File: config.mk
export PLATFORM = asap7
export DESIGN_NAME = tone_player
export DESIGN_NICKNAME = d
export VERILOG_FILES = /design/src/rtl/tone_player.sv
export SDC_FILE = /design/constraint.sdc
export NUM_CORES = 1
export LEC_CHECK = 0
export ABC_CLOCK_PERIOD_IN_PS = 330
export BUFFER_PORTS_ARGS = -buffer_cell BUFx2_ASAP7_75t_R
export CORE_ASPECT_RATIO = 0.7
export CORE_MARGIN = 1
export CORE_UTILIZATION = 35
export CORNER = BC
export CTS_BUF_LIST = BUFx8_ASAP7_75t_R
export CTS_CLUSTER_SIZE = 40
export DETAILED_ROUTE_END_ITERATION = 8
export PLACE_DENSITY = 0.55
export SLEW_MARGIN = 40
export SYNTH_ARGS = -nofsm -noshare
export SYNTH_HDL_FRONTEND = slang
export SYNTH_SLANG_ARGS = --single-unit
File: constraint.sdc
# times in ps, capacitances in fF
create_clock -name clockin -period 330 [get_ports clockin]
set_input_delay 49.5 -clock clockin [delete_from_list [all_inputs] [get_ports clockin]]
set_output_delay 49.5 -clock clockin [all_outputs]
set_load 5 [all_outputs]
File: src/rtl/tone_player.sv
// Score sequencer plus square-wave tone generator driven from clockin.
// Optional feature macro: TONE_PLAYER_LOOP_EN (score wraps to address 0 instead of finishing).
module tone_player #(
  parameter int CLK_HZ     = 1000000,
  parameter int ADDR_WIDTH = 5,
  parameter int TONE_WIDTH = 11
) (
  input  logic                  clockin,
  input  logic                  reset,
  input  logic                  beat_in,
  input  logic                  start,
  input  logic                  stop,
  output logic                  speaker,
  output logic [3:0]            note_code,
  output logic [ADDR_WIDTH-1:0] addr,
  output logic                  busy,
  output logic                  done
);

  typedef enum logic [1:0] {
    IDLE = 2'd0,
    PLAY = 2'd1,
    DONE = 2'd2
  } state_e;

  localparam logic [ADDR_WIDTH-1:0] LAST_ADDR = {ADDR_WIDTH{1'b1}};

  // Score is 16 notes long; the upper half of the address space repeats it.
  function automatic logic [3:0] rom_note(input logic [3:0] idx);
    logic [3:0] code;
    case (idx)
      4'd0:    code = 4'd1;
      4'd1:    code = 4'd1;
      4'd2:    code = 4'd5;
      4'd3:    code = 4'd5;
      4'd4:    code = 4'd6;
      4'd5:    code = 4'd6;
      4'd6:    code = 4'd5;
      4'd7:    code = 4'd0;
      4'd8:    code = 4'd4;
      4'd9:    code = 4'd4;
      4'd10:   code = 4'd3;
      4'd11:   code = 4'd3;
      4'd12:   code = 4'd2;
      4'd13:   code = 4'd2;
      4'd14:   code = 4'd1;
      4'd15:   code = 4'd0;
      default: code = 4'd0;
    endcase
    return code;
  endfunction

  function automatic logic [TONE_WIDTH-1:0] half_period(input logic [3:0] code);
    logic [TONE_WIDTH-1:0] hp;
    case (code)
      4'd1:    hp = TONE_WIDTH'(CLK_HZ / (2 * 262));
      4'd2:    hp = TONE_WIDTH'(CLK_HZ / (2 * 294));
      4'd3:    hp = TONE_WIDTH'(CLK_HZ / (2 * 330));
      4'd4:    hp = TONE_WIDTH'(CLK_HZ / (2 * 349));
      4'd5:    hp = TONE_WIDTH'(CLK_HZ / (2 * 392));
      4'd6:    hp = TONE_WIDTH'(CLK_HZ / (2 * 440));
      4'd7:    hp = TONE_WIDTH'(CLK_HZ / (2 * 494));
      4'd8:    hp = TONE_WIDTH'(CLK_HZ / (2 * 523));
      4'd9:    hp = TONE_WIDTH'(CLK_HZ / (2 * 587));
      4'd10:   hp = TONE_WIDTH'(CLK_HZ / (2 * 659));
      4'd11:   hp = TONE_WIDTH'(CLK_HZ / (2 * 698));
      4'd12:   hp = TONE_WIDTH'(CLK_HZ / (2 * 784));
      4'd13:   hp = TONE_WIDTH'(CLK_HZ / (2 * 880));
      4'd14:   hp = TONE_WIDTH'(CLK_HZ / (2 * 988));
      4'd15:   hp = TONE_WIDTH'(CLK_HZ / (2 * 1047));
      default: hp = {TONE_WIDTH{1'b0}};
    endcase
    return hp;
  endfunction

  state_e                  state_q, state_d;
  logic [ADDR_WIDTH-1:0]   addr_q, addr_d;
  logic                    s1_q, s1_d, s2_q, s2_d, s3_q, s3_d;
  logic [TONE_WIDTH-1:0]   cnt_q, cnt_d;
  logic                    spk_q, spk_d;
  logic                    busy_q, busy_d;
  logic                    done_q, done_d;

  logic                    beat_tick_s;
  logic                    restart_s;
  logic [3:0]              note_cur_s;
  logic [3:0]              note_nxt_s;
  logic                    note_change_s;
  logic [TONE_WIDTH-1:0]   half_s;

  // Beat synchroniser and rising-edge detect.
  always_comb begin
    s1_d        = beat_in;
    s2_d        = s1_q;
    s3_d        = s2_q;
    beat_tick_s = s2_q & ~s3_q;
  end

  // Sequencer next state: stop beats start, start beats a beat tick.
  always_comb begin
    state_d   = state_q;
    addr_d    = addr_q;
    restart_s = 1'b0;
    if (stop) begin
      state_d = IDLE;
    end else if (start) begin
      state_d   = PLAY;
      addr_d    = {ADDR_WIDTH{1'b0}};
      restart_s = 1'b1;
    end else begin
      case (state_q)
        IDLE: begin
          state_d = IDLE;
        end
        PLAY: begin
          if (beat_tick_s) begin
            if (addr_q == LAST_ADDR) begin
`ifdef TONE_PLAYER_LOOP_EN
              addr_d = {ADDR_WIDTH{1'b0}};
`else
              state_d = DONE;
`endif
            end else begin
              addr_d = addr_q + {{(ADDR_WIDTH-1){1'b0}}, 1'b1};
            end
          end else begin
            state_d = PLAY;
          end
        end
        DONE: begin
          state_d = IDLE;
        end
        default: begin
          state_d = IDLE;
        end
      endcase
    end
    busy_d = (state_d == PLAY);
    done_d = (state_d == DONE);
  end

  // Current and upcoming note codes; any difference restarts the tone phase.
  always_comb begin
    if (state_q == PLAY) begin
      note_cur_s = rom_note(addr_q[3:0]);
    end else begin
      note_cur_s = 4'd0;
    end
    if (state_d == PLAY) begin
      note_nxt_s = rom_note(addr_d[3:0]);
    end else begin
      note_nxt_s = 4'd0;
    end
    note_change_s = restart_s | (state_d != state_q) | (addr_d != addr_q) |
                    (note_nxt_s != note_cur_s);
    half_s        = half_period(note_cur_s);
  end

  // Tone counter: toggles the speaker every half-period of the current note.
  always_comb begin
    cnt_d = cnt_q;
    spk_d = spk_q;
    if (note_change_s) begin
      cnt_d = {TONE_WIDTH{1'b0}};
      spk_d = 1'b0;
    end else if (note_cur_s == 4'd0) begin
      cnt_d = {TONE_WIDTH{1'b0}};
      spk_d = 1'b0;
    end else if (cnt_q == (half_s - {{(TONE_WIDTH-1){1'b0}}, 1'b1})) begin
      cnt_d = {TONE_WIDTH{1'b0}};
      spk_d = ~spk_q;
    end else begin
      cnt_d = cnt_q + {{(TONE_WIDTH-1){1'b0}}, 1'b1};
      spk_d = spk_q;
    end
  end

  // State registers with synchronous reset.
  always_ff @(posedge clockin) begin
    if (reset) begin
      state_q <= IDLE;
      addr_q  <= {ADDR_WIDTH{1'b0}};
      s1_q    <= 1'b0;
      s2_q    <= 1'b0;
      s3_q    <= 1'b0;
      cnt_q   <= {TONE_WIDTH{1'b0}};
      spk_q   <= 1'b0;
      busy_q  <= 1'b0;
      done_q  <= 1'b0;
    end else begin
      state_q <= state_d;
      addr_q  <= addr_d;
      s1_q    <= s1_d;
      s2_q    <= s2_d;
      s3_q    <= s3_d;
      cnt_q   <= cnt_d;
      spk_q   <= spk_d;
      busy_q  <= busy_d;
      done_q  <= done_d;
    end
  end

  assign speaker   = spk_q;
  assign note_code = note_cur_s;
  assign addr      = addr_q;
  assign busy      = busy_q;
  assign done      = done_q;

endmodule

After elaboration in Yosys (flattened, before gate mapping)
Memories as Yosys holds them, arrays and structs flattened. A register that Yosys moved wholly into a read port is not among the register bits.
Index checks and enable logic that the tools add are counted.
{"block": "op_classes", "n_eq_ne": 8, "n_mux": 15, "reduce_logical": 3, "add_sub_neg": 3, "n_bitwise": 6}
{"operator": "5-bit two-way mux", "count": 5}
{"operator": "4-bit two-way mux", "count": 3}
{"operator": "11-bit by 1-bit adder with 11-bit output, second input constant", "count": 1}
{"operator": "11-bit == test", "count": 1}
{"operator": "11-bit by 1-bit subtractor with 11-bit output, second input constant", "count": 1}
{"operator": "2-bit two-way mux", "count": 5}
{"operator": "5-bit by 1-bit adder with 5-bit output, second input constant", "count": 1}
{"operator": "5-bit == test, second input constant", "count": 1}
{"operator": "5-bit inequality test", "count": 1}
{"operator": "2-bit by 1-bit == test with 1-bit output, second input constant", "count": 2}
{"operator": "4-bit zero test", "count": 1}
{"operator": "4-bit inequality test", "count": 1}
{"operator": "4-bit OR reduction", "count": 1}
{"operator": "1-bit OR", "count": 3}
{"operator": "3-bit OR reduction", "count": 1}
{"operator": "2-bit == test, second input constant", "count": 1}
{"operator": "1-bit two-way mux", "count": 2}
{"operator": "2-bit inequality test", "count": 1}
{"operator": "1-bit inverter", "count": 2}
{"operator": "1-bit bitwise AND", "count": 1}
{"block": "word_totals", "n_memories": 3, "out_inout_bits": 12, "regBits": 24, "word_cells": 47, "rom_bits": 272}
{"name": "(no name shown)", "words": 16, "width": 11, "rd": 1, "rd_ports_with_merged_regs": 0, "wr": 0, "line": "55", "text": "case (code)"}
{"name": "(no name shown)", "words": 16, "width": 3, "rd": 1, "rd_ports_with_merged_regs": 1, "wr": 0, "line": "31", "text": "case (idx)"}
{"name": "(no name shown)", "words": 16, "width": 3, "rd": 1, "rd_ports_with_merged_regs": 0, "wr": 0, "line": "31"}

Depth between registers and ports, before layout
Gate-level depths: netlist of run 1.
{"block": "logic_depth", "depth_word": 11, "depth_mapped": 11}

Worst setup path after synthesis of run 1
No wires, ideal clock.
{"block": "synth_timing", "path_kind": "register -> register", "start": "register busy (netlist name)", "end": "register cnt_q[6]", "required_time_ps": 314.6, "setup_slack_ps": 59.4, "path_stages_with_launch": 10, "n_path_buf": 1, "arrival_time_ps": 255.2, "setup_ps": 15.4, "cell_sequence": "DFFHQNx1 -> INVx2 -> AND5x2 -> AND2x2 -> AO221x2 -> AO221x1 -> XOR2x1 -> AND4x2 -> BUFx6f -> AND4x2"}
{"item": "end signal: assignment", "line": "186", "text": "cnt_q <= {TONE_WIDTH{1'b0}};"}
{"item": "end signal: assignment", "line": "196", "text": "cnt_q <= cnt_d;"}
{"item": "end: declaration", "line": "79", "text": "logic [TONE_WIDTH-1:0] cnt_q, cnt_d;"}

==> results of run 1 <==
[final timing paths]
| path | startpoint | endpoint | slack, ps |
|---|---|---|---|
| max | done$_SDFF_PP0_ | cnt_q[0]$_SDFF_PP0_ | 39 |
| min | beat_in | s1_q$_SDFF_PP0_ | 24 |
| max reg2reg | done$_SDFF_PP0_ | cnt_q[0]$_SDFF_PP0_ | 39 |
| min reg2reg | s1_q$_SDFF_PP0_ | s2_q$_SDFF_PP0_ | 33 |
[final cells by class]
cell class | count | area (µm²) | area share
clock inverters | 1 | 0.0583 | 0.00198
inverters | 23 | 1.06 | 0.0361
clock buffers | 3 | 0.525 | 0.0178
tie cells | 1 | 0.0437 | 0.00148
well taps | 52 | 1.52 | 0.0515
multi-input cells | 148 | 17.4 | 0.592
flip-flops and latches | 25 | 7.29 | 0.247
repair buffers | 20 | 1.53 | 0.0520
[Yosys cell counts, drive strengths merged]
library cell	number	area share
DFFHQN	25	0.27
INV	23	0.039
OR3	14	0.046
AND2	13	0.042
AND3	12	0.039
BUF	12	0.043
AND5	10	0.089
NAND2	10	0.032
NOR2	10	0.032
AND4	8	0.032
OA21	8	0.030
AO21	7	0.023
XNOR2	7	0.042
OAI21	6	0.026
OR5	6	0.026
OA211	5	0.022
OR4	5	0.019
XOR2	5	0.030
AO221	3	0.017
AOI211	3	0.019
OR2	3	0.0097
AO22	2	0.0097
AO32	2	0.0086
AOI21	2	0.0086
NOR3	2	0.012
AO222	1	0.0065
AO31	1	0.0086
AOI22	1	0.0054
OA33	1	0.0054
OAI22	1	0.0054
TIELO	1	0.0016
[routing by layer]
layer | part of all wire | wire [µm] | track usage
M7 | 0 | 0 | 0
M2 | 0.47 | 257 | 0.162
M6 | 0 | 0 | 0
M3 | 0.40 | 217 | 0.0895
M4 | 0.10 | 56 | 0.0206
M5 | 0.018 | 10 | 0.00972
[metrics by stage]
step                       util  setup WS (ps)  cell area [µm²]  hold slack [ps]  power (mW)
after floorplan               -           59.4             27.0             32.7       0.136
after global placement    0.395           39.5             28.9             33.4       0.138
after detailed placement  0.395           38.5             28.9             33.7       0.138
after CTS                 0.403           41.6             29.5             24.4       0.215
after global routing      0.403           29.3             29.5             23.8       0.218
final                     0.403           39.2             29.5             24.0       0.213
[critical path, cell delays in order, from the launching register on]
cell and delay (ps):
DFFHQNx1 62, INVx4 11, OR5x1 35, OA21x2 23, AOI211x1 27, AND3x1 27, OR5x1 17, AND4x2 44
AND5x1 34
[power groups by stage]
stage	combinational (mW)	sequential, mW	clock, mW
6_report	0.0179	0.116	0.0798
5_1_grt	0.0187	0.116	0.0836
4_1_cts	0.0179	0.116	0.0810
3_5_place_dp	0.0179	0.120	0
3_3_place_gp	0.0179	0.120	0
2_1_floorplan	0.0164	0.120	0
[logic make-up after synthesis]
group,count (synthesis),share of synthesized area
other,1,0.00162
AO/OA/AOI/OAI,43,0.196
buffers and inverters,35,0.0821
XOR/XNOR,12,0.0719
flip-flops,25,0.270
AND/OR/NAND/NOR,93,0.379
==> results.cfg, run 1 <==
[pwr]
power.leakage_nw = 18.4
powerDensity_nw_per_um2 = 7250
switchingPower_mw = 0.0502
switching_share = 0.235
p_clk_frac = 0.374
p_seq_frac = 0.542
internal_power_mw = 0.163
ir_drop_uv = 3830
pwr-share-comb = 0.084

[place]
gp_congestion = 0.531
io_buffer_count = 15
dp_cells = 269
dp_hpwl_um = 421

[sta]
skew_ps = 2.72
maxSlewHeadroom = 0.779
finalHoldViolCount = 0
final_max_slew_viol_count = 0
worst_pin_slew_ps = 70.7
fin_setup_tns_ps = 0
rsz0062_at_grt = no
clock.fmax_mhz = 3440
min_period_ps = 291
setup_viol = 0
min_period_over_period = 0.881

[synth]
yosysWarnings = 1
ys_ff_latch = 25
synth_area_per_cell_um2 = 0.129
synth_nets = 214
syn-instance-count = 209
synth_area_um2 = 27.0
synth.distinct_cells = 41
yosysSeqAreaShare = 0.270

[global_route]
grt_pass1_vias = 1706
grt_max_degree = 15
grtUsageTotal = 0.0575
overflow = 0
grt_pass1_wl_um = 846

[routing]
drc = 0
routed_via_density = 7.40
vias = 2019
drt-initial-drc-count = 39
ant_nets = 0
post_drt_wl_per_cell_um = 1.99
firstDrtPassIters = 3
wl_um = 542

[die]
die_height_um = 9.35
core-area_um2 = 73.2
ios = 17
die_area_um2 = 117
start_util = 0.369
die_w_um = 12.5
row_count = 26

[finish]
antenna_cells = 0
instances_no_fill = 273
drive_gt1_frac = 0.371
final_cell_mix = DFFHQNx1, INVx1, BUFx2
fillCellCount = 358
nets = 227
area_growth_pct = 9.18
final_common_cell = DFFHQNx1

[cts]
clock_latency_ps = 36
cts_setup_buffers = 0
cts.repair.resized = 0
cts_made_buffers = 3
cts_tree = done
numClockSinks = 25
clk_pin_slew_ps = 15
cts_hold_buffers = 0
clock-root-buffer = BUFx8
clk_path_buf_depth = 2
htreeDepth = 1

[run_status]
status = complete, no violations

[worst_hold_path]
whs_path_depth = 2
hold_path.class = primary input to flop

[setup_path]
start_kind = flop
crit_fanout = 12
crit_type = flop to flop
cp-end-kind = flop
critPathArrivalTime_ps = 318
required_ps = 357
worstRegToRegCells = 8

[job]
maxCapViolations = 0
(Power assumes the default switching activity.)
==> run 2: changes to the inputs <==
==> constraint.sdc (replaced) <==
# times in ps, capacitances in fF
create_clock -name clockin -period 330 [get_ports clockin]
set_input_delay 66 -clock clockin [delete_from_list [all_inputs] [get_ports clockin]]
set_output_delay 66 -clock clockin [all_outputs]
set_load 5 [all_outputs]
==> run 2 against run 1 <==
Fmax fell by 1.9%. Core utilization barely moved. Flip-flop and latch count did not move. Clock power rose by 5.3%. Setup slack got worse by 5.6 ps.
==> results.cfg, run 2 (synthesis results as in run 1) <==
[global_route]
grt_max_degree = 16
overflow = 0
grt_pass1_wl_um = 852
grt_pass1_vias = 1715
grtUsageTotal = 0.0573

[finish]
final_cell_mix = DFFHQNx1, INVx1, BUFx2
nets = 227
final_common_cell = DFFHQNx1
instances_no_fill = 273
antenna_cells = 0
fillCellCount = 366
area_growth_pct = 9.29
drive_gt1_frac = 0.371

[sta]
min_period_over_period = 0.898
worst_pin_slew_ps = 73.7
clock.fmax_mhz = 3370
finalHoldViolCount = 0
skew_ps = 2.18
rsz0062_at_grt = no
fin_setup_tns_ps = 0
final_max_slew_viol_count = 0
setup_viol = 0
min_period_ps = 296
maxSlewHeadroom = 0.770

[cts]
numClockSinks = 25
clk_pin_slew_ps = 15
cts_setup_buffers = 0
cts_hold_buffers = 0
clk_path_buf_depth = 2
cts.repair.resized = 0
clock_latency_ps = 36
cts_made_buffers = 3
htreeDepth = 1
clock-root-buffer = BUFx8
cts_tree = done

[die]
core-area_um2 = 73.2
die_w_um = 12.5
start_util = 0.369
die_height_um = 9.35
row_count = 26
die_area_um2 = 117
ios = 17

[setup_path]
critPathArrivalTime_ps = 323
crit_type = flop to flop
rrSetupSlack_ps = 34
crit_path_cell_trace = INVx4 > OR5x1 > OA21x2 > AOI211x1 > AND3x1 > OR5x1 > AND4x2 > AND5x1
required_ps = 357
crit_path_frequent_cell = OR5x1
reg2reg_to = cnt_q[0]$_SDFF_PP0_
reg2reg_from = done$_SDFF_PP0_
critPathSlowestCell = DFFHQNx1
max_stage_delay_ps = 64
worstRegToRegCells = 8
crit_fanout = 12
start_kind = flop
cp-end-kind = flop

[pwr]
internal_power_mw = 0.164
switchingPower_mw = 0.0536
switching_share = 0.246
pwr-share-comb = 0.083
powerDensity_nw_per_um2 = 7380
ir_drop_uv = 2610
p_seq_frac = 0.532
power.leakage_nw = 18.4
p_clk_frac = 0.386

[place]
gp_congestion = 0.564
dp_hpwl_um = 412
dp_cells = 269
io_buffer_count = 15

[routing]
ant_nets = 0
wl_um = 540
firstDrtPassIters = 4
post_drt_wl_per_cell_um = 1.98
drc = 0
routed_via_density = 7.37
drt-initial-drc-count = 37
vias = 2013

[worst_hold_path]
hp-start = s1_q$_SDFF_PP0_
whs_endpoint = s2_q$_SDFF_PP0_
hold_path.class = flop to flop
whs_path_depth = 1

[run_status]
status = complete, no violations

[job]
maxCapViolations = 0
-- run 2: cell count changes in the layout (fill, tap and decap cells not counted) --
cell and change:
INVx2 -1, INVx4 +1
-- run 2: worst max-delay path by stage --
stage	start	endpoint	cells past startpoint
finish	done$_SDFF_PP0_	cnt_q[0]$_SDFF_PP0_	8
global route	done$_SDFF_PP0_	cnt_q[0]$_SDFF_PP0_	8
floorplan	stop	cnt_q[6]$_SDFF_PP0_	8
detailed placement	stop	cnt_q[0]$_SDFF_PP0_	8
global placement	stop	cnt_q[0]$_SDFF_PP0_	9
CTS	done$_SDFF_PP0_	cnt_q[0]$_SDFF_PP0_	8
-- run 2: stage by stage --
stage / utilization / cell area [µm²] / power (mW) / hold slack (ps) / setup WS, ps
CTS: 0.403 / 29.5 / 0.219 / 33.5 / 36.3
global route: 0.403 / 29.5 / 0.222 / 34.9 / 25.0
global placement: 0.395 / 28.9 / 0.138 / 33.1 / 23.5
finish: 0.403 / 29.5 / 0.218 / 33.3 / 33.6
detailed placement: 0.395 / 28.9 / 0.138 / 33.4 / 21.2
floorplan: - / 27.0 / 0.136 / 32.7 / 53.5
-- run 2: area by class of cell --
| type | instances | area (µm²) | area share |
|---|---|---|---|
| Clock buffer | 3 | 0.525 | 0.0178 |
| Clock inverter | 1 | 0.0875 | 0.00297 |
| Inverter | 23 | 1.06 | 0.0361 |
| Multi-Input combinational cell | 148 | 17.4 | 0.591 |
| Sequential cell | 25 | 7.29 | 0.247 |
| Tap cell | 52 | 1.52 | 0.0514 |
| Tie cell | 1 | 0.0437 | 0.00148 |
| Timing Repair Buffer | 20 | 1.53 | 0.0519 |
-- run 2: power groups by stage --
stage | logic, mW | clock network [mW] | registers [mW]
global route | 0.0187 | 0.0876 | 0.116
floorplan | 0.0164 | 0 | 0.120
global placement | 0.0180 | 0 | 0.120
detailed placement | 0.0179 | 0 | 0.120
finish | 0.0180 | 0.0840 | 0.116
CTS | 0.0179 | 0.0852 | 0.116
-- run 2: metal layers --
| metal | track usage | up-vias | routed length (µm) |
|---|---|---|---|
| M1 | - | 787 | - |
| M2 | 0.167 | 1081 | 258 |
| M3 | 0.0879 | 128 | 219 |
| M4 | 0.0164 | 17 | 51 |
| M5 | 0.00972 | 0 | 10 |
| M6 | 0 | 0 | 0 |
| M7 | 0 | - | 0 |
-- run 2: critical path, delay by kind of cell (launching register included) --
family / cells / cell delay [ps]
buf+inv: 1 / 11
flops: 1 / 64
simple gates: 5 / 158
compound gates: 2 / 50
